This design was run with a modified .lib file in place of the original IHP SG13G2 PDK's. Gate delays, capacitances and power were changed (see the excerpt below), so these are not the results of the original IHP SG13G2. The PDK's .lef, .gds and wire RC files are unchanged.

--- config.mk ---
export PLATFORM = ihp-sg13g2
export DESIGN_NAME = core_c1_trap_ctrl
export DESIGN_NICKNAME = d
export VERILOG_FILES = /design/src/rtl/core_c1_trap_ctrl.sv
export SDC_FILE = /design/constraint.sdc
export NUM_CORES = 1
export LEC_CHECK = 0
export BUFFER_PORTS_ARGS = -buffer_cell sg13g2_buf_2
export CORE_ASPECT_RATIO = 1.2
export CORE_MARGIN = 20
export CORE_UTILIZATION = 45
export CTS_BUF_LIST = sg13g2_buf_8
export DETAILED_ROUTE_END_ITERATION = 12
export GPL_TIMING_DRIVEN = 0
export LIB_FILES = /design/modified/sg13g2_stdcell_typ_1p20V_25C.lib
export PLACE_DENSITY = 0.67
export SLEW_MARGIN = 10
export SYNTH_ARGS = -nofsm -noshare
export SYNTH_HDL_FRONTEND = slang
export SYNTH_SLANG_ARGS = --single-unit
--- constraint.sdc ---
create_clock -name clk -period 1.9 [get_ports clk]
set_input_delay 0.285 -clock clk [delete_from_list [all_inputs] [get_ports clk]]
set_output_delay 0.285 -clock clk [all_outputs]
set_load 0.05 [all_outputs]
--- src/rtl/core_c1_trap_ctrl.sv ---
// Machine-mode trap controller: takes traps and mret at the commit boundary and redirects fetch.
// Build option C1_TRAP_VECTORED_EN enables a writable mtvec MODE and vectored interrupt targets.
//
// state      | meaning
// IDLE       | watching the commit boundary for exception / interrupt / mret
// TRAP_REDIR | one-cycle redirect to the trap handler, trap_taken pulse
// MRET_REDIR | one-cycle redirect back to mepc
module core_c1_trap_ctrl #(
    parameter logic [31:0] MTVEC_RESET = 32'h0000_0000
) (
    input  logic        clk,
    input  logic        rst_n,
    input  logic        interrupt_in,
    input  logic [7:0]  interrupt_code_in,
    input  logic        exception_in,
    input  logic [7:0]  exception_code_in,
    input  logic [31:0] exception_tval_in,
    input  logic        instr_valid_in,
    input  logic [31:0] instr_pc_in,
    input  logic        mret_in,
    input  logic        csr_wr_en,
    input  logic [11:0] csr_addr,
    input  logic [31:0] csr_wdata,
    output logic [31:0] csr_rdata,
    output logic        flush_out,
    output logic        redirect_valid_out,
    output logic [31:0] redirect_pc_out,
    output logic        trap_taken_out
);
    localparam logic [11:0] A_MSTATUS  = 12'h300;
    localparam logic [11:0] A_MIE      = 12'h304;
    localparam logic [11:0] A_MTVEC    = 12'h305;
    localparam logic [11:0] A_MSCRATCH = 12'h340;
    localparam logic [11:0] A_MEPC     = 12'h341;
    localparam logic [11:0] A_MCAUSE   = 12'h342;
    localparam logic [11:0] A_MTVAL    = 12'h343;
    localparam logic [11:0] A_MIP      = 12'h344;

    typedef enum logic [1:0] {IDLE, TRAP_REDIR, MRET_REDIR} state_t;
    state_t state_q, state_d;

    logic        status_mie_q, status_mpie_q;
    logic [2:0]  mie_en_q;          // enables for codes 3, 7, 11
    logic [29:0] mtvec_base_q;
    logic [31:0] mscratch_q, mepc_q, mcause_q, mtval_q;
    logic [31:0] redirect_pc_q;
    logic [31:0] mtvec_rd, trap_target;
    logic [2:0]  mip_bits;
    logic        int_en_sel, int_ok;
    logic        take_exc, take_int, take_mret, take_trap;

`ifdef C1_TRAP_VECTORED_EN
    logic mtvec_mode_q;
    assign mtvec_rd = {mtvec_base_q, 1'b0, mtvec_mode_q};
`else
    assign mtvec_rd = {mtvec_base_q, 2'b00};
`endif

    always_comb begin
        mip_bits   = 3'b000;
        int_en_sel = 1'b0;
        case (interrupt_code_in)
            8'd3:    begin mip_bits[0] = interrupt_in; int_en_sel = mie_en_q[0]; end
            8'd7:    begin mip_bits[1] = interrupt_in; int_en_sel = mie_en_q[1]; end
            8'd11:   begin mip_bits[2] = interrupt_in; int_en_sel = mie_en_q[2]; end
            default: ;
        endcase
    end

    assign int_ok    = interrupt_in & status_mie_q & int_en_sel;
    assign take_exc  = (state_q == IDLE) & instr_valid_in & exception_in;
    assign take_int  = (state_q == IDLE) & instr_valid_in & ~exception_in & int_ok;
    assign take_mret = (state_q == IDLE) & instr_valid_in & ~exception_in & ~int_ok & mret_in;
    assign take_trap = take_exc | take_int;
    assign flush_out = take_trap | take_mret;

    always_comb begin
        trap_target = {mtvec_base_q, 2'b00};
`ifdef C1_TRAP_VECTORED_EN
        if (take_int && mtvec_mode_q)
            trap_target = {mtvec_base_q, 2'b00} + {22'b0, interrupt_code_in, 2'b00};
`endif
    end

    always_comb begin
        state_d = IDLE;
        if (state_q == IDLE) begin
            if (take_trap)
                state_d = TRAP_REDIR;
            else if (take_mret)
                state_d = MRET_REDIR;
        end
    end

    always_ff @(posedge clk or negedge rst_n) begin
        if (!rst_n) begin
            state_q       <= IDLE;
            redirect_pc_q <= 32'h0;
        end else begin
            state_q <= state_d;
            if (take_trap)
                redirect_pc_q <= trap_target;
            else if (take_mret)
                redirect_pc_q <= mepc_q;
        end
    end

    assign redirect_valid_out = (state_q != IDLE);
    assign trap_taken_out     = (state_q == TRAP_REDIR);
    assign redirect_pc_out    = redirect_pc_q;

    // CSR writes land first; trap/mret updates below override the fields they own.
    always_ff @(posedge clk or negedge rst_n) begin
        if (!rst_n) begin
            status_mie_q  <= 1'b0;
            status_mpie_q <= 1'b0;
            mie_en_q      <= 3'b000;
            mtvec_base_q  <= MTVEC_RESET[31:2];
`ifdef C1_TRAP_VECTORED_EN
            mtvec_mode_q  <= (MTVEC_RESET[1:0] == 2'b01);
`endif
            mscratch_q    <= 32'h0;
            mepc_q        <= 32'h0;
            mcause_q      <= 32'h0;
            mtval_q       <= 32'h0;
        end else begin
            if (csr_wr_en) begin
                case (csr_addr)
                    A_MSTATUS: begin
                        status_mie_q  <= csr_wdata[3];
                        status_mpie_q <= csr_wdata[7];
                    end
                    A_MIE:      mie_en_q <= {csr_wdata[11], csr_wdata[7], csr_wdata[3]};
                    A_MTVEC: begin
                        mtvec_base_q <= csr_wdata[31:2];
`ifdef C1_TRAP_VECTORED_EN
                        mtvec_mode_q <= (csr_wdata[1:0] == 2'b01);
`endif
                    end
                    A_MSCRATCH: mscratch_q <= csr_wdata;
                    A_MEPC:     mepc_q     <= csr_wdata & 32'hFFFF_FFFC;
                    A_MCAUSE:   mcause_q   <= csr_wdata;
                    A_MTVAL:    mtval_q    <= csr_wdata;
                    default: ;
                endcase
            end
            if (take_trap) begin
                mepc_q        <= instr_pc_in & 32'hFFFF_FFFC;
                mcause_q      <= take_exc ? {24'b0, exception_code_in}
                                          : {1'b1, 23'b0, interrupt_code_in};
                mtval_q       <= take_exc ? exception_tval_in : 32'h0;
                status_mpie_q <= status_mie_q;
                status_mie_q  <= 1'b0;
            end else if (take_mret) begin
                status_mie_q  <= status_mpie_q;
                status_mpie_q <= 1'b1;
            end
        end
    end

    always_comb begin
        csr_rdata = 32'h0;
        case (csr_addr)
            A_MSTATUS:  csr_rdata = {19'b0, 2'b11, 3'b0, status_mpie_q, 3'b0, status_mie_q, 3'b0};
            A_MIE:      csr_rdata = {20'b0, mie_en_q[2], 3'b0, mie_en_q[1], 3'b0, mie_en_q[0], 3'b0};
            A_MTVEC:    csr_rdata = mtvec_rd;
            A_MSCRATCH: csr_rdata = mscratch_q;
            A_MEPC:     csr_rdata = mepc_q;
            A_MCAUSE:   csr_rdata = mcause_q;
            A_MTVAL:    csr_rdata = mtval_q;
            A_MIP:      csr_rdata = {20'b0, mip_bits[2], 3'b0, mip_bits[1], 3'b0, mip_bits[0], 3'b0};
            default:    csr_rdata = 32'h0;
        endcase
    end
endmodule

--- ihp-sg13g2_excerpts/config.mk ---
# Excerpt of ihp-sg13g2/config.mk
# The design's config.mk overrides what is set with ?=.
export DONT_USE_CELLS += \
sg13g2_lgcp_1 \
sg13g2_sighold \
sg13g2_slgcp_1 \
sg13g2_dfrbp_2
export MIN_ROUTING_LAYER    ?= Metal2
export MAX_ROUTING_LAYER    ?= Metal5
--- ihp-sg13g2_excerpts/tech.lef ---
# Excerpt of ihp-sg13g2/lef/sg13g2_tech.lef
LAYER Metal1
  TYPE ROUTING ;
  DIRECTION HORIZONTAL ;
  PITCH 0.42 ;
  WIDTH 0.16 ;
END Metal1
LAYER Metal2
  TYPE ROUTING ;
  DIRECTION VERTICAL ;
  PITCH 0.48 ;
  WIDTH 0.20 ;
END Metal2
LAYER Metal3
  TYPE ROUTING ;
  DIRECTION HORIZONTAL ;
  PITCH 0.42 ;
  WIDTH 0.20 ;
END Metal3
LAYER Metal4
  TYPE ROUTING ;
  DIRECTION VERTICAL ;
  PITCH 0.48 ;
  WIDTH 0.20 ;
END Metal4
LAYER Metal5
  TYPE ROUTING ;
  DIRECTION HORIZONTAL ;
  PITCH 0.42 ;
  WIDTH 0.20 ;
END Metal5
# Excerpt of ihp-sg13g2/lef/sg13g2_stdcell.lef
SITE CoreSite
  CLASS CORE ;
  SIZE 0.48 BY 3.78 ;
END CoreSite
--- ihp-sg13g2_excerpts/setRC.tcl ---
# Excerpt of ihp-sg13g2/setRC.tcl
# Resistance in kohm and capacitance in pF, per um of wire. Final timing uses extracted values instead.
set_layer_rc -layer Metal2 -resistance 2.53519E-03 -capacitance 1.69121E-04
set_layer_rc -layer Metal3 -resistance 1.54329E-03 -capacitance 1.82832E-04
set_layer_rc -layer Metal4 -resistance 6.31424E-04 -capacitance 1.66454E-04
set_layer_rc -layer Metal5 -resistance 6.84051E-04 -capacitance 8.57431E-05
set_wire_rc -signal -resistance 2.07259E-03 -capacitance 1.73072E-04
set_wire_rc -clock -resistance 2.48603E-03 -capacitance 1.44812E-04
--- ihp-sg13g2_excerpts/modified/cells.lib ---
/* Modified .lib (not the original IHP SG13G2 values) */
/* Excerpt of the modified library that the flow read. It holds, for a selection of cell families,
   the type with the most total area after synthesis (run 1). Some cells of the worst setup path
   after layout (run 1) are included. Some of that path's arcs have their delay table, with only the
   index points near the path's slews and loads. Of an arc's conditions, only those that set its
   delay on the path are kept. Further tables are examples, with their first few index points only.
   Everything else is left out. */
/* /design/modified/sg13g2_stdcell_typ_1p20V_25C.lib (modified) */
library (sg13g2_stdcell_typ_1p20V_25C) {
  delay_model : table_lookup;
  capacitive_load_unit (1,pf);
  leakage_power_unit : "1pW";
  time_unit : "1ns";
  voltage_unit : "1V";
  input_threshold_pct_fall : 50;
  input_threshold_pct_rise : 50;
  nom_voltage : 1.2;
  output_threshold_pct_fall : 50;
  output_threshold_pct_rise : 50;
  slew_lower_threshold_pct_fall : 20;
  slew_lower_threshold_pct_rise : 20;
  slew_upper_threshold_pct_fall : 80;
  slew_upper_threshold_pct_rise : 80;
  power_lut_template (POWER_7x7ds1) {
    variable_1 : input_transition_time;
    variable_2 : total_output_net_capacitance;
  }
  lu_table_template (TIMING_DELAY_7x7ds1) {
    variable_1 : input_net_transition;
    variable_2 : total_output_net_capacitance;
  }
  power_lut_template (passive_POWER_7x1ds1) {
    variable_1 : input_transition_time;
  }
  cell (sg13g2_a22oi_1) {
    area : 10.8486;
    cell_leakage_power : 266.621;
    pin (Y) {
      direction : "output";
      function : "!((A1*A2)+(B1*B2))";
      max_capacitance : 0.3;
      timing () {
        related_pin : "B1";
        timing_sense : negative_unate;
        timing_type : combinational;
        when : "(A1 * !A2)";
        cell_fall (TIMING_DELAY_7x7ds1) {
          index_1 ("0.0186, 0.0966");
          index_2 ("0.001, 0.0234, 0.039");
          values ( \
            "0.0459687, 0.155052, 0.229837", \
            "0.0761365, 0.198637, 0.274294" \
          );
        }
      }
      internal_power () {
        related_pin : "B2";
        rise_power (POWER_7x7ds1) {
          index_1 ("0.0186, 0.0966, 0.174");
          index_2 ("0.001, 0.0234, 0.039");
          values ( \
            "0.00518322, 0.00567266, 0.00564904", \
            "0.00465281, 0.00521975, 0.00534077", \
            "0.00475778, 0.00518087, 0.00516378" \
          );
        }
      }
    }
    pin (A1) {
      direction : "input";
      capacitance : 0.00276221;
      rise_capacitance : 0.00274171;
      fall_capacitance : 0.00278272;
    }
    pin (A2) {
      direction : "input";
      capacitance : 0.00275516;
      rise_capacitance : 0.00280088;
      fall_capacitance : 0.00270945;
    }
    pin (B1) {
      direction : "input";
      capacitance : 0.0027037;
      rise_capacitance : 0.00282579;
      fall_capacitance : 0.00258162;
    }
    pin (B2) {
      direction : "input";
      capacitance : 0.0026837;
      rise_capacitance : 0.00274012;
      fall_capacitance : 0.00262728;
    }
  }
  cell (sg13g2_and2_1) {
    area : 9.072;
    cell_leakage_power : 258.707;
    pin (X) {
      direction : "output";
      function : "(A*B)";
      max_capacitance : 0.3;
    }
    pin (A) {
      direction : "input";
      capacitance : 0.0033816;
      rise_capacitance : 0.00338401;
      fall_capacitance : 0.00337918;
    }
    pin (B) {
      direction : "input";
      capacitance : 0.00337304;
      rise_capacitance : 0.00344403;
      fall_capacitance : 0.00330204;
    }
  }
  cell (sg13g2_and2_2) {
    area : 10.8864;
    pin (X) {
      direction : "output";
      function : "(A*B)";
      max_capacitance : 0.6;
      timing () {
        related_pin : "A";
        timing_sense : positive_unate;
        timing_type : combinational;
        cell_rise (TIMING_DELAY_7x7ds1) {
          index_1 ("0.0186, 0.0966");
          index_2 ("0.0468, 0.078");
          values ( \
            "0.1727, 0.220229", \
            "0.212879, 0.260407" \
          );
        }
      }
    }
    pin (A) {
      direction : "input";
      capacitance : 0.00337639;
      rise_capacitance : 0.00338171;
      fall_capacitance : 0.00337106;
    }
    pin (B) {
      direction : "input";
      capacitance : 0.00339578;
      rise_capacitance : 0.00347318;
      fall_capacitance : 0.00331839;
    }
  }
  cell (sg13g2_buf_1) {
    area : 7.2576;
    cell_leakage_power : 137.896;
    pin (X) {
      direction : "output";
      function : "A";
      max_capacitance : 0.3;
    }
    pin (A) {
      direction : "input";
      capacitance : 0.00269343;
      rise_capacitance : 0.00272835;
      fall_capacitance : 0.00265852;
    }
  }
  cell (sg13g2_buf_8) {
    area : 23.5872;
    pin (X) {
      direction : "output";
      function : "A";
      max_capacitance : 2.4;
      timing () {
        related_pin : "A";
        timing_sense : positive_unate;
        timing_type : combinational;
        cell_fall (TIMING_DELAY_7x7ds1) {
          index_1 ("0.0186, 0.0966, 0.174");
          index_2 ("0.001, 0.1872, 0.312");
          values ( \
            "0.0863659, 0.17616, 0.225094", \
            "0.137271, 0.228723, 0.277739", \
            "0.171164, 0.26558, 0.314616" \
          );
        }
      }
    }
    pin (A) {
      direction : "input";
      capacitance : 0.0101933;
      rise_capacitance : 0.0103635;
      fall_capacitance : 0.010023;
    }
  }
  cell (sg13g2_dfrbpq_1) {
    area : 48.9888;
    cell_leakage_power : 617.724;
    pin (Q) {
      direction : "output";
      function : "IQ";
      max_capacitance : 0.3;
      timing () {
        related_pin : "CLK";
        timing_sense : non_unate;
        timing_type : rising_edge;
        cell_rise (TIMING_DELAY_7x7ds1) {
          index_1 ("0.0186, 0.0966");
          index_2 ("0.001, 0.0234, 0.039");
          values ( \
            "0.198516, 0.281376, 0.336387", \
            "0.246231, 0.329822, 0.38498" \
          );
        }
      }
    }
    pin (CLK) {
      direction : "input";
      capacitance : 0.00335131;
      rise_capacitance : 0.00359291;
      fall_capacitance : 0.00306944;
      internal_power () {
        rise_power (passive_POWER_7x1ds1) {
          index_1 ("0.0186, 0.0966");
          values ( \
            "0.0178958, 0.01727" \
          );
        }
      }
    }
    pin (D) {
      direction : "input";
      capacitance : 0.00171774;
      rise_capacitance : 0.00170553;
      fall_capacitance : 0.00172996;
    }
    pin (RESET_B) {
      direction : "input";
      capacitance : 0.00615486;
      rise_capacitance : 0.00616687;
      fall_capacitance : 0.00614484;
    }
    ff (IQ,IQN) {
      clear : "RESET_B'";
      clocked_on : "CLK";
      next_state : "D";
    }
  }
  cell (sg13g2_inv_1) {
    area : 5.4432;
    cell_leakage_power : 110.256;
    pin (Y) {
      direction : "output";
      function : "!(A)";
      max_capacitance : 0.3;
      timing () {
        related_pin : "A";
        timing_sense : negative_unate;
        timing_type : combinational;
        cell_rise (TIMING_DELAY_7x7ds1) {
          index_1 ("0.0186, 0.0966");
          index_2 ("0.001, 0.0234, 0.039");
          values ( \
            "0.0189195, 0.0781051, 0.117886", \
            "0.0366467, 0.117189, 0.158555" \
          );
        }
      }
    }
    pin (A) {
      direction : "input";
      capacitance : 0.00298215;
      rise_capacitance : 0.00303597;
      fall_capacitance : 0.00292834;
    }
  }
  cell (sg13g2_mux2_1) {
    area : 18.144;
    cell_leakage_power : 352.265;
    pin (X) {
      direction : "output";
      function : "(!S*A0)+(S*A1)";
      max_capacitance : 0.3;
      timing () {
        related_pin : "A0";
        timing_sense : positive_unate;
        timing_type : combinational;
        cell_rise (TIMING_DELAY_7x7ds1) {
          index_1 ("0.0186, 0.0966");
          index_2 ("0.001, 0.0234");
          values ( \
            "0.0653205, 0.123709", \
            "0.0946831, 0.153347" \
          );
        }
      }
      internal_power () {
        related_pin : "S";
        rise_power (POWER_7x7ds1) {
          index_1 ("0.0186, 0.0966");
          index_2 ("0.001, 0.0234, 0.039");
          values ( \
            "0.00998445, 0.0104031, 0.0104334", \
            "0.00988397, 0.0102814, 0.0103456" \
          );
        }
      }
    }
    pin (A0) {
      direction : "input";
      capacitance : 0.00336447;
      rise_capacitance : 0.00341584;
      fall_capacitance : 0.00331308;
    }
    pin (A1) {
      direction : "input";
      capacitance : 0.00349038;
      rise_capacitance : 0.00354155;
      fall_capacitance : 0.00343921;
    }
    pin (S) {
      direction : "input";
      capacitance : 0.00611088;
      rise_capacitance : 0.00616687;
      fall_capacitance : 0.00605488;
    }
  }
  cell (sg13g2_nand2_1) {
    area : 7.2576;
    cell_leakage_power : 86.1203;
    pin (Y) {
      direction : "output";
      function : "!(A*B)";
      max_capacitance : 0.3;
    }
    pin (A) {
      direction : "input";
      capacitance : 0.00277049;
      rise_capacitance : 0.00281053;
      fall_capacitance : 0.00273045;
    }
    pin (B) {
      direction : "input";
      capacitance : 0.002859;
      rise_capacitance : 0.00297219;
      fall_capacitance : 0.00274579;
    }
  }
  cell (sg13g2_nand2b_1) {
    area : 9.072;
    pin (Y) {
      direction : "output";
      function : "!(!A_N*B)";
      max_capacitance : 0.3;
      timing () {
        related_pin : "A_N";
        timing_sense : positive_unate;
        timing_type : combinational;
        cell_fall (TIMING_DELAY_7x7ds1) {
          index_1 ("0.0186, 0.0966");
          index_2 ("0.001, 0.0234, 0.039");
          values ( \
            "0.0833249, 0.211052, 0.296277", \
            "0.126161, 0.254678, 0.340108" \
          );
        }
      }
    }
    pin (A_N) {
      direction : "input";
      capacitance : 0.00215249;
      rise_capacitance : 0.00218122;
      fall_capacitance : 0.00212377;
    }
    pin (B) {
      direction : "input";
      capacitance : 0.00290436;
      rise_capacitance : 0.00301796;
      fall_capacitance : 0.00279076;
    }
  }
  cell (sg13g2_nor2b_1) {
    area : 9.072;
    cell_leakage_power : 143.284;
    pin (Y) {
      direction : "output";
      function : "!(A+!B_N)";
      max_capacitance : 0.3;
    }
    pin (A) {
      direction : "input";
      capacitance : 0.003362;
      rise_capacitance : 0.00344699;
      fall_capacitance : 0.00327702;
    }
    pin (B_N) {
      direction : "input";
      capacitance : 0.00260582;
      rise_capacitance : 0.00264055;
      fall_capacitance : 0.0025711;
    }
  }
  cell (sg13g2_nor4_2) {
    area : 21.7728;
    pin (Y) {
      direction : "output";
      function : "!(A+B+C+D)";
      max_capacitance : 0.6;
      timing () {
        related_pin : "D";
        timing_sense : negative_unate;
        timing_type : combinational;
        cell_rise (TIMING_DELAY_7x7ds1) {
          index_1 ("0.0186, 0.0966");
          index_2 ("0.001, 0.0468");
          values ( \
            "0.0541713, 0.295725", \
            "0.0752874, 0.318012" \
          );
        }
      }
    }
    pin (A) {
      direction : "input";
      capacitance : 0.00662271;
      rise_capacitance : 0.0065462;
      fall_capacitance : 0.00669921;
    }
    pin (B) {
      direction : "input";
      capacitance : 0.00657473;
      rise_capacitance : 0.00655478;
      fall_capacitance : 0.00659467;
    }
    pin (C) {
      direction : "input";
      capacitance : 0.00652287;
      rise_capacitance : 0.00655517;
      fall_capacitance : 0.00649057;
    }
    pin (D) {
      direction : "input";
      capacitance : 0.00636407;
      rise_capacitance : 0.00657648;
      fall_capacitance : 0.00615165;
    }
  }
  cell (sg13g2_o21ai_1) {
    area : 9.072;
    cell_leakage_power : 196.292;
    pin (Y) {
      direction : "output";
      function : "!((A1+A2)*B1)";
      max_capacitance : 0.3;
      timing () {
        related_pin : "B1";
        timing_sense : negative_unate;
        timing_type : combinational;
        when : "(!A1 * A2)";
        cell_rise (TIMING_DELAY_7x7ds1) {
          index_1 ("0.0186, 0.0966, 0.174");
          index_2 ("0.001, 0.0234");
          values ( \
            "0.0345989, 0.137099", \
            "0.0659894, 0.194378", \
            "0.0825162, 0.242154" \
          );
        }
      }
    }
    pin (A1) {
      direction : "input";
      capacitance : 0.00384357;
      rise_capacitance : 0.00394917;
      fall_capacitance : 0.00373797;
    }
    pin (A2) {
      direction : "input";
      capacitance : 0.00380828;
      rise_capacitance : 0.0040214;
      fall_capacitance : 0.00359517;
    }
    pin (B1) {
      direction : "input";
      capacitance : 0.00365898;
      rise_capacitance : 0.00376157;
      fall_capacitance : 0.00355639;
    }
  }
  cell (sg13g2_or4_1) {
    area : 14.5152;
    cell_leakage_power : 248.218;
    pin (X) {
      direction : "output";
      function : "(A+B+C+D)";
      max_capacitance : 0.3;
      timing () {
        related_pin : "A";
        timing_sense : positive_unate;
        timing_type : combinational;
        cell_rise (TIMING_DELAY_7x7ds1) {
          index_1 ("0.0186, 0.0966");
          index_2 ("0.001, 0.0234, 0.039");
          values ( \
            "0.0803845, 0.163257, 0.215837", \
            "0.13165, 0.21434, 0.266938" \
          );
        }
      }
    }
    pin (A) {
      direction : "input";
      capacitance : 0.00279488;
      rise_capacitance : 0.0028091;
      fall_capacitance : 0.00278065;
    }
    pin (B) {
      direction : "input";
      capacitance : 0.00269692;
      rise_capacitance : 0.00273483;
      fall_capacitance : 0.00265902;
    }
    pin (C) {
      direction : "input";
      capacitance : 0.00266154;
      rise_capacitance : 0.0027166;
      fall_capacitance : 0.00260649;
    }
    pin (D) {
      direction : "input";
      capacitance : 0.00257287;
      rise_capacitance : 0.0026855;
      fall_capacitance : 0.00246025;
    }
  }
  cell (sg13g2_tielo) {
    area : 7.2576;
    cell_leakage_power : 98.3416;
    pin (L_LO) {
      direction : "output";
      function : "0";
    }
  }
}
The following results are with the modified .lib, not the original.
# [Word-level counts from Yosys, hierarchy flattened]
# Cells that the tools add are included.
[word_totals] regBits=197 in_bits=131 output_inout_bits=67 wordCells=79
[classes] n_eq_ne=12 mux=29 bitwise_logic=12 reduce_logical=16
[ops] operator="32-bit two-way mux" n=13
[ops] operator="32-bit case mux with 8 select lines" n=1
[ops] operator="12-bit by 10-bit == test with 1-bit output, second input constant" n=8
[ops] operator="2-bit AND reduction" n=7
[ops] operator="2-bit nonzero test" n=6
[ops] operator="1-bit two-way mux" n=11
[ops] operator="1-bit bitwise AND" n=8
[ops] operator="8-bit by 2-bit == test with 1-bit output, second input constant" n=1
[ops] operator="8-bit by 3-bit == test with 1-bit output, second input constant" n=1
[ops] operator="8-bit by 4-bit == test with 1-bit output, second input constant" n=1
[ops] operator="2-bit two-way mux" n=3
[ops] operator="3-bit nonzero test" n=2
[ops] operator="1-bit case mux with 3 select lines" n=1
[ops] operator="2-bit by 1-bit == test with 1-bit output, second input constant" n=1
[ops] operator="2-bit zero test" n=1
[ops] operator="1-bit inverter" n=2
[ops] operator="1-bit OR" n=2

# [Depth between registers and ports, before layout]
# Gate-level depths: netlist (run 1).
[logic_depth] depth_word=9 mapped_depth=10 mapped_depth_nobuf=7

# [Least setup slack after synthesis (run 1)]
# OpenSTA, ideal clock, no wires.
[synth_path] path_type="input to output" startpoint="in csr_addr[5]" endpoint="out csr_rdata[23]" arrival_time_ns=1.745 required_time_ns=1.615 path_slack_ns=-0.130 cell_stages=7 path_buffers=3 path_cell_list="or2_1 -> buf_2 -> nor4_1 -> buf_2 -> buf_1 -> a22oi_1 -> o21ai_1"
[synth_between] elab_chain_cells=2 elab_cells_between_ends=9 cone_classes="eq/ne: 8; mux: 1"
[synth_rtl] item="start: declaration" line_no="22" text="input logic [11:0] csr_addr,"
[synth_rtl] item="12-bit by 10-bit == test with 1-bit output" line_no="163" text="case (csr_addr)"
[synth_rtl] item="32-bit case mux with 8 select lines (*)" line_no="163"
[synth_rtl] item="end: declaration" line_no="24" text="output logic [31:0] csr_rdata,"
# Every way passes the cells marked *; elsewhere a longest branch is shown, timed or not.

# [Worst setup path after layout (run 1)]
[layout_path] startpoint="in csr_addr[7]" endpoint="out csr_rdata[27]"
# Same word-level chain as after synthesis.

# [Cells and area after synthesis (run 1), for the excerpt's cell types]
[synth_cells_by_type] cell_type="dfrbpq_1" n=193 area_um2=9454.8
[synth_cells_by_type] cell_type="mux2_1" n=221 area_um2=4009.8
[synth_cells_by_type] cell_type="a22oi_1" n=92 area_um2=998.1
[synth_cells_by_type] cell_type="nand2_1" n=68 area_um2=493.5
[synth_cells_by_type] cell_type="inv_1" n=79 area_um2=430.0
[synth_cells_by_type] cell_type="o21ai_1" n=44 area_um2=399.2
[synth_cells_by_type] cell_type="and2_1" n=38 area_um2=344.7
[synth_cells_by_type] cell_type="nor2b_1" n=34 area_um2=308.4
[synth_cells_by_type] cell_type="buf_1" n=35 area_um2=254.0
[synth_cells_by_type] cell_type="buf_8" n=7 area_um2=165.1
[synth_cells_by_type] cell_type="nand2b_1" n=12 area_um2=108.9
[synth_cells_by_type] cell_type="or4_1" n=3 area_um2=43.5
[synth_cells_by_type] cell_type="nor4_2" n=1 area_um2=21.8
[synth_cells_by_type] cell_type="tielo" n=1 area_um2=7.3
[synth_cells_by_type] cell_type="other types (19)" n=158 area_um2=1730.9
[synth_cells_by_type] cell_type="all cells" n=986 area_um2=18770.1

# [Slew, load and delay along the final worst setup path (run 1)]
# With extracted wires. A load is pins plus wire; the timer also models wire resistance, so a delay can differ from the table's value at that load.
[layout_launch] path_type="input to output" input_arrival_ns=0.2850
[layout_arcs] cell_type="buf_16" arc="A -> X" edge_in_out="fall -> fall" input_wire_delay_ns=0.0002 input_slew_ns=0.0004 load_cap_pF=0.0030 cell_delay_ns=0.0751
[layout_arcs] cell_type="nand2b_1" arc="A_N -> Y" edge_in_out="fall -> fall" input_wire_delay_ns=0.0000 input_slew_ns=0.0219 load_cap_pF=0.0116 cell_delay_ns=0.1456
[layout_arcs] cell_type="buf_8" arc="A -> X" edge_in_out="fall -> fall" input_wire_delay_ns=0.0001 input_slew_ns=0.1040 load_cap_pF=0.0354 cell_delay_ns=0.1572
[layout_arcs] cell_type="nor4_2" arc="D -> Y" edge_in_out="fall -> rise" input_wire_delay_ns=0.0010 input_slew_ns=0.0420 load_cap_pF=0.0171 cell_delay_ns=0.1454
[layout_arcs] cell_type="buf_2" arc="A -> X" edge_in_out="rise -> rise" input_wire_delay_ns=0.0000 input_slew_ns=0.1722 load_cap_pF=0.0186 cell_delay_ns=0.1986
[layout_arcs] cell_type="and2_2" arc="A -> X" edge_in_out="rise -> rise" input_wire_delay_ns=0.0004 input_slew_ns=0.0721 load_cap_pF=0.0504 cell_delay_ns=0.2051
[layout_arcs] cell_type="buf_8" arc="A -> X" edge_in_out="rise -> rise" input_wire_delay_ns=0.0006 input_slew_ns=0.1228 load_cap_pF=0.0324 cell_delay_ns=0.1568
[layout_arcs] cell_type="buf_16" arc="A -> X" edge_in_out="rise -> rise" input_wire_delay_ns=0.0006 input_slew_ns=0.0456 load_cap_pF=0.0567 cell_delay_ns=0.1091
[layout_arcs] cell_type="a22oi_1" arc="B1 -> Y" edge_in_out="rise -> fall" input_wire_delay_ns=0.0025 input_slew_ns=0.0389 load_cap_pF=0.0075 cell_delay_ns=0.0866
[layout_arcs] cell_type="o21ai_1" arc="B1 -> Y" edge_in_out="fall -> rise" input_wire_delay_ns=0.0001 input_slew_ns=0.0911 load_cap_pF=0.0118 cell_delay_ns=0.1245
[layout_arcs] cell_type="buf_4" arc="A -> X" edge_in_out="rise -> rise" input_wire_delay_ns=0.0002 input_slew_ns=0.1998 load_cap_pF=0.0530 cell_delay_ns=0.2658
[layout_capture] arrival_time_ns=1.9614 required_time_ns=1.6150 path_slack_ns=-0.3464

The following results are with the modified .lib, not the original.
==> results of run 1 <==
-- power by group --
part / internal [mW] / total (mW) / switching, mW
Clock: 2.08 / 3.41 / 1.32
Sequential: 9.65 / 9.81 / 0.167
Combinational: 0.798 / 1.52 / 0.723
-- through the flow --
step           area (µm²)  total power, mW  hold slack, ns  cells
2_1_floorplan       18920            10.82          0.3398    987
3_3_place_gp        20620            11.38          0.3503   1175
3_5_place_dp        21330            11.33          0.3513   1272
4_1_cts             23900            14.72       0.0003307   1362
5_1_grt             24160            15.03       0.0009436   1373
6_report            24160            14.74         0.03965   1373
-- sequential cells by signal, summed over array words and instances (netlist names) --
name	count
mtvec_base_q	30
redirect_pc_out	30
mepc_q	30
status_mie_q	1
mtval_q	32
mscratch_q	32
mcause_q	32
state_q	2
mie_en_q	3
status_mpie_q	1
-- what timing repair did --
| action | CTS | global route |
|---|---|---|
| hold buffers | 26 | 3 |
| setup buffers | 20 | 10 |
| pin swaps | 33 | 14 |
| endpoints found under the setup margin | 153 | 163 |
| resized for setup | 161 | 32 |
| hold endpoints to repair | 26 | 3 |
-- logic make-up after synthesis --
logic type	count (synthesis)
compound gates	208
flops	193
mux	221
buf+inv	163
other cells	1
simple gates	200
-- Yosys cell counts (all sizes together), types with 2 or more instances --
cell and n:
a22oi 92, and4 3, nand3b 3, buf 83
mux2 221, nand3 7, or4 3, a221oi 3
nand2 69, a21o 37, nor2b 34, nand2b 12
and2 38, nor3 5, a21oi 32, inv 80
dfrbpq 193, nand4 5, or2 2, and3 2
nor2 8, o21ai 44, nor4 8
-- cell type report --
cell class,count,share of cell area
plain buffers,77,0.04386
clock buffers,49,0.04784
clock inverters,1,0.0002253
multi-input cells,629,0.3340
repair buffers,342,0.1633
tie cells,2,0.0006008
inverters,80,0.01855
flip-flops and latches,193,0.3916
-- path summary, 6_finish.rpt --
path / slack (ns) / end / cells past startpoint
setup / recovery: -0.35 / csr_rdata[27] / 11
hold / removal: 0.04 / mtvec_base_q[1]$_DFFE_PN0P_ / 2
setup reg to reg: 0.02 / redirect_pc_out[8]$_DFFE_PN0P_ / 8
hold reg to reg: 0.37 / mscratch_q[26]$_DFFE_PN0P_ / 1
max in group asynchronous: 0.14 / mepc_q[26]$_DFFE_PN0P_ / 6
min in group asynchronous: 0.57 / mtval_q[28]$_DFFE_PN0P_ / 3
-- worst max-delay path, stage by stage --
cell and delay, ns:
buf_16 0.08, nand2b_1 0.15, buf_8 0.16, nor4_2 0.15, buf_2 0.20, and2_2 0.21
buf_8 0.16, buf_16 0.11, a22oi_1 0.09, o21ai_1 0.12, buf_4 0.27
-- layer usage --
| metal | GRT usage | vias up | wire length (µm) |
|---|---|---|---|
| Metal1 | - | 4379 | - |
| Metal2 | 0.2645 | 4178 | 25380 |
| Metal3 | 0.1804 | 214 | 23160 |
| Metal4 | 0.003539 | 0 | 1579 |
| Metal5 | 0.00005807 | - | 0 |
==> impl_metrics.json, run 1 <==
{
  "synth_top_area_frac": 0.5037,
  "drv_slew": 0,
  "crit_type": "input pin to output port",
  "reg2reg_from": "status_mie_q$_DFFE_PN0P_",
  "synth_compound_area_frac": 0.1173,
  "grt_max_degree": 17,
  "rsz0062_at_grt": "true",
  "final.period_utilization": 1.182,
  "routed_via_density": 6.388,
  "worst_pin_slew_ns": 0.5566,
  "crit_fanout": 8,
  "syn_inst": 986,
  "seq_area_frac_synth": 0.5037,
  "fin_nets": 1505,
  "syn2layout_area_growth_pct": 28.69,
  "layout_commonest_cell": "mux2_1",
  "cts_num_sinks": 193,
  "cts_tree": "built",
  "cts-root-buf": "buf_8",
  "grt-ovfl-total": 0,
  "ir_worst_vdd_uv": 11770,
  "fp.dieH_um": 263.7,
  "fillCellCount": 2131,
  "violations": "max-fanout violations, negative setup slack",
  "fmax_mhz": 445.1,
  "antenna_found_initial": 0,
  "cts.path.max_buffers": 3,
  "fp.coreArea_um2": 40830,
  "slew_headroom": 0.7780,
  "ant_nets": 0,
  "syn_area_um2": 18770,
  "worst_slack_ns": -0.3464,
  "grt_pass1_vias": 9299,
  "finalHoldViolCount": 0,
  "synth_comb_area_leader": "multiplexers",
  "initial_utilization": 0.4598,
  "worstPathRequired_ns": 1.62,
  "mostFrequentLayoutCells": "mux2_1 (221), buf_2 (197), dfrbpq_1 (190)",
  "dieArea_um2": 59730,
  "drive_above_1_share": 0.2760,
  "p_leak_nw": 1964,
  "io_buffers": 188,
  "arrival_ns": 1.96,
  "place_ws_ns": -1.366,
  "first_pass_iters": 4,
  "post-dp-hpwl_um": 39230,
  "path_clk_slew_ns": 0.05,
  "drc_errors": 0,
  "ys_top_cells_by_area": "dfrbpq_1 (50%), mux2_1 (21%), a22oi_1 (5.3%)",
  "synth_xor_area_frac": 0,
  "gp_congestion": 0.5379,
  "grtUsageTotal": 0.1098,
  "hp-class": "input pin to register",
  "cts-buffers-inserted": 49,
  "fp.dieW_um": 226.5,
  "seqCellArea_um2": 9460,
  "ys_ff_latch": 193,
  "endpoint_kind": "output port",
  "synth-simple-area-share": 0.09473,
  "finalSetupViolCount": 32,
  "ys_types": 33,
  "taps": 0,
  "ios": 198,
  "wl_per_cell_um": 36.50,
  "vias": 8771,
  "grt_pass1_wl_um": 73000,
  "clk_latency_ns": 0.48,
  "tns_ns": -8.601,
  "h-tree-depth": 5,
  "synth_area_per_cell_um2": 19.04,
  "core.rowCount": 58,
  "yosysTopAreaCell": "dfrbpq_1",
  "yosys_warnings": 1,
  "drv_fanout": 1,
  "status": "finished with violations",
  "startpoint_type": "input pin",
  "final_core_util": 0.5917,
  "drtIter0Drc": 463,
  "crit_path_start": "csr_addr[7]",
  "p_per_area_nw_per_um2": 610.1,
  "synthMuxAreaShare": 0.2136,
  "routed_wirelength_um": 50120,
  "synth_ff_type": "dfrbpq_1",
  "antennaDiodeCount": 0,
  "period_minus_slack_ns": 2.246,
  "multiInputGateArea_um2": 8070,
  "fin_worst_skew_ns": 0.008496,
  "hp-start": "csr_wdata[3]",
  "cap_viol_max_count": 0
}
Note: power is estimated with default switching activity, not from simulation.
==> run 2: changes to the inputs <==
Settings changed: CORE_UTILIZATION 45 to 58, PLACE_DENSITY 0.67 to 0.84.
The following results are with the modified .lib, not the original.
==> impl_metrics.json, run 2 (synthesized netlist as in run 1, its figures left out) <==
{
  "drtIter0Drc": 821,
  "crit_type": "input pin to output port",
  "r2r_cells": 7,
  "cts.path.max_buffers": 3,
  "crit_fanout": 8,
  "startpoint_type": "input pin",
  "worstPathRequired_ns": 1.62,
  "fin_nets": 1520,
  "r2r_setup_slack_ns": 0.02,
  "cts-buffers-inserted": 49,
  "cts_num_sinks": 193,
  "fin_area_um2": 24420,
  "p_clk_frac": 0.230,
  "finalHoldViolCount": 0,
  "grt_pass1_wl_um": 75150,
  "dr_wl_metal4_um": 4542,
  "drc_errors": 0,
  "syn2layout_area_growth_pct": 30.06,
  "grt-ovfl-total": 0,
  "p_sw_mw": 2.269,
  "intPower_mw": 12.54,
  "clk_latency_ns": 0.48,
  "ant_nets": 0,
  "ios": 198,
  "p_leak_nw": 1039,
  "initial_utilization": 0.5950,
  "fin_worst_skew_ns": 0.01190,
  "fmax_mhz": 431.7,
  "period_minus_slack_ns": 2.316,
  "r2r-end": "redirect_pc_out[5]$_DFFE_PN0P_",
  "dieArea_um2": 48420,
  "grtUsageTotal": 0.1391,
  "antennaDiodeCount": 0,
  "swShare": 0.1532,
  "place_ws_ns": -1.182,
  "reg2reg_from": "state_q[0]$_DFF_PN0_",
  "mostFrequentLayoutCells": "mux2_1 (221), buf_2 (199), dfrbpq_1 (191)",
  "comb_power_share": 0.106,
  "rsz0062_at_grt": "true",
  "taps": 0,
  "cap_viol_max_count": 0,
  "cts_tree": "built",
  "io_buffers": 188,
  "grt_max_degree": 17,
  "violations": "max-fanout violations, negative setup slack",
  "fp.dieW_um": 204.2,
  "drv_fanout": 1,
  "core.rowCount": 51,
  "routed_via_density": 6.967,
  "place_area_um2": 21320,
  "metal2Wirelength_um": 27080,
  "antenna_found_initial": 0,
  "wl_metal3_um": 21400,
  "worst_slack_ns": -0.4164,
  "endpoint_kind": "output port",
  "h-tree-depth": 5,
  "fp.dieH_um": 237.1,
  "wl_per_cell_um": 38.28,
  "fp.coreArea_um2": 31550,
  "cts-root-buf": "buf_8",
  "arrival_ns": 2.03,
  "routed_wirelength_um": 53140,
  "drive_above_1_share": 0.2803,
  "post-dp-hpwl_um": 38590,
  "layout_commonest_cell": "mux2_1",
  "final.period_utilization": 1.219,
  "grt_pass1_vias": 9450,
  "path_clk_slew_ns": 0.04,
  "p_per_area_nw_per_um2": 606.7,
  "vias": 9670,
  "worst_pin_slew_ns": 0.4876,
  "slew_headroom": 0.8055,
  "hp-class": "input pin to register",
  "hp-start": "instr_pc_in[3]",
  "drv_slew": 0,
  "min_path_cells": 2,
  "ir_worst_vdd_uv": 13140,
  "status": "finished with violations",
  "first_pass_iters": 4,
  "fillCellCount": 1149,
  "sequentialPowerShare": 0.664,
  "reg.largest.list": "mcause_q: 32 flops, mscratch_q: 32 flops, mtval_q: 32 flops",
  "finalSetupViolCount": 58,
  "gp_congestion": 0.5461,
  "worstHoldEndpoint": "mepc_q[3]$_DFFE_PN0P_"
}
-- run 2: per-stage QoR --
stage	hold slack, ns	util	TNS [ns]	cells	total power, mW
2_1_floorplan	0.3398	-	-0.09124	987	10.82
3_3_place_gp	0.3504	0.6536	-491.10	1175	11.34
3_5_place_dp	0.3517	0.6756	-118.16	1271	11.34
4_1_cts	0.0002543	0.7558	-7.287	1366	14.70
5_1_grt	-0.001897	0.7738	-14.99	1388	15.06
6_report	0.04207	0.7738	-11.14	1388	14.81
-- run 2: final cells by class --
type                       instances  area (µm²)  area share
clock inverter                     1       5.443   0.0002229
tie                                2       14.52   0.0005945
multi-input combinational        629        8081      0.3310
timing repair buffer             355        4133      0.1693
inverter                          80       448.2     0.01835
buffer                            79        1119     0.04585
clock buffer                      49        1156     0.04734
sequential                       193        9458      0.3874
-- run 2: critical path, stage by stage --
cell,delay (ns)
buf_2,0.10
nand2b_1,0.20
nor2_2,0.12
nand3_1,0.16
buf_2,0.19
buf_8,0.15
buf_2,0.16
buf_4,0.18
o21ai_1,0.22
buf_4,0.26
-- run 2: how the worst max path moves through the flow --
stage	cells after the start	slack (ns)	startpoint	to
after global routing	10	-0.50	csr_addr[11]	csr_rdata[22]
after global placement	1	-2.51	rst_n	mepc_q[18]$_DFFE_PN0P_
after CTS	11	-0.29	csr_addr[7]	csr_rdata[18]
after floorplan	7	-0.01	csr_addr[5]	csr_rdata[23]
final	10	-0.42	csr_addr[11]	csr_rdata[22]
after detailed placement	13	-1.18	csr_addr[5]	csr_rdata[26]
-- run 2: layer usage --
layer	global-route usage	share of wire	vias up
Metal1	-	-	4419
Metal5	0	0.0022	-
Metal3	0.2010	0.40	587
Metal2	0.3612	0.51	4642
Metal4	0.01612	0.085	22
-- run 2: power by group through the flow --
stage	registers (mW)	clock network (mW)	logic, mW
after floorplan	10.1	0	0.746
after global placement	10.0	0	1.33
after detailed placement	9.92	0	1.41
after CTS	9.82	3.38	1.50
after global routing	9.85	3.55	1.66
final	9.83	3.41	1.58
-- run 2: what timing repair did --
action                                  CTS  global route
pin swaps                                37            11
resized for setup                       154            51
setup buffers                            58            15
hold buffers                             15            12
hold endpoints to repair                 15            12
endpoints found under the setup margin  162           143
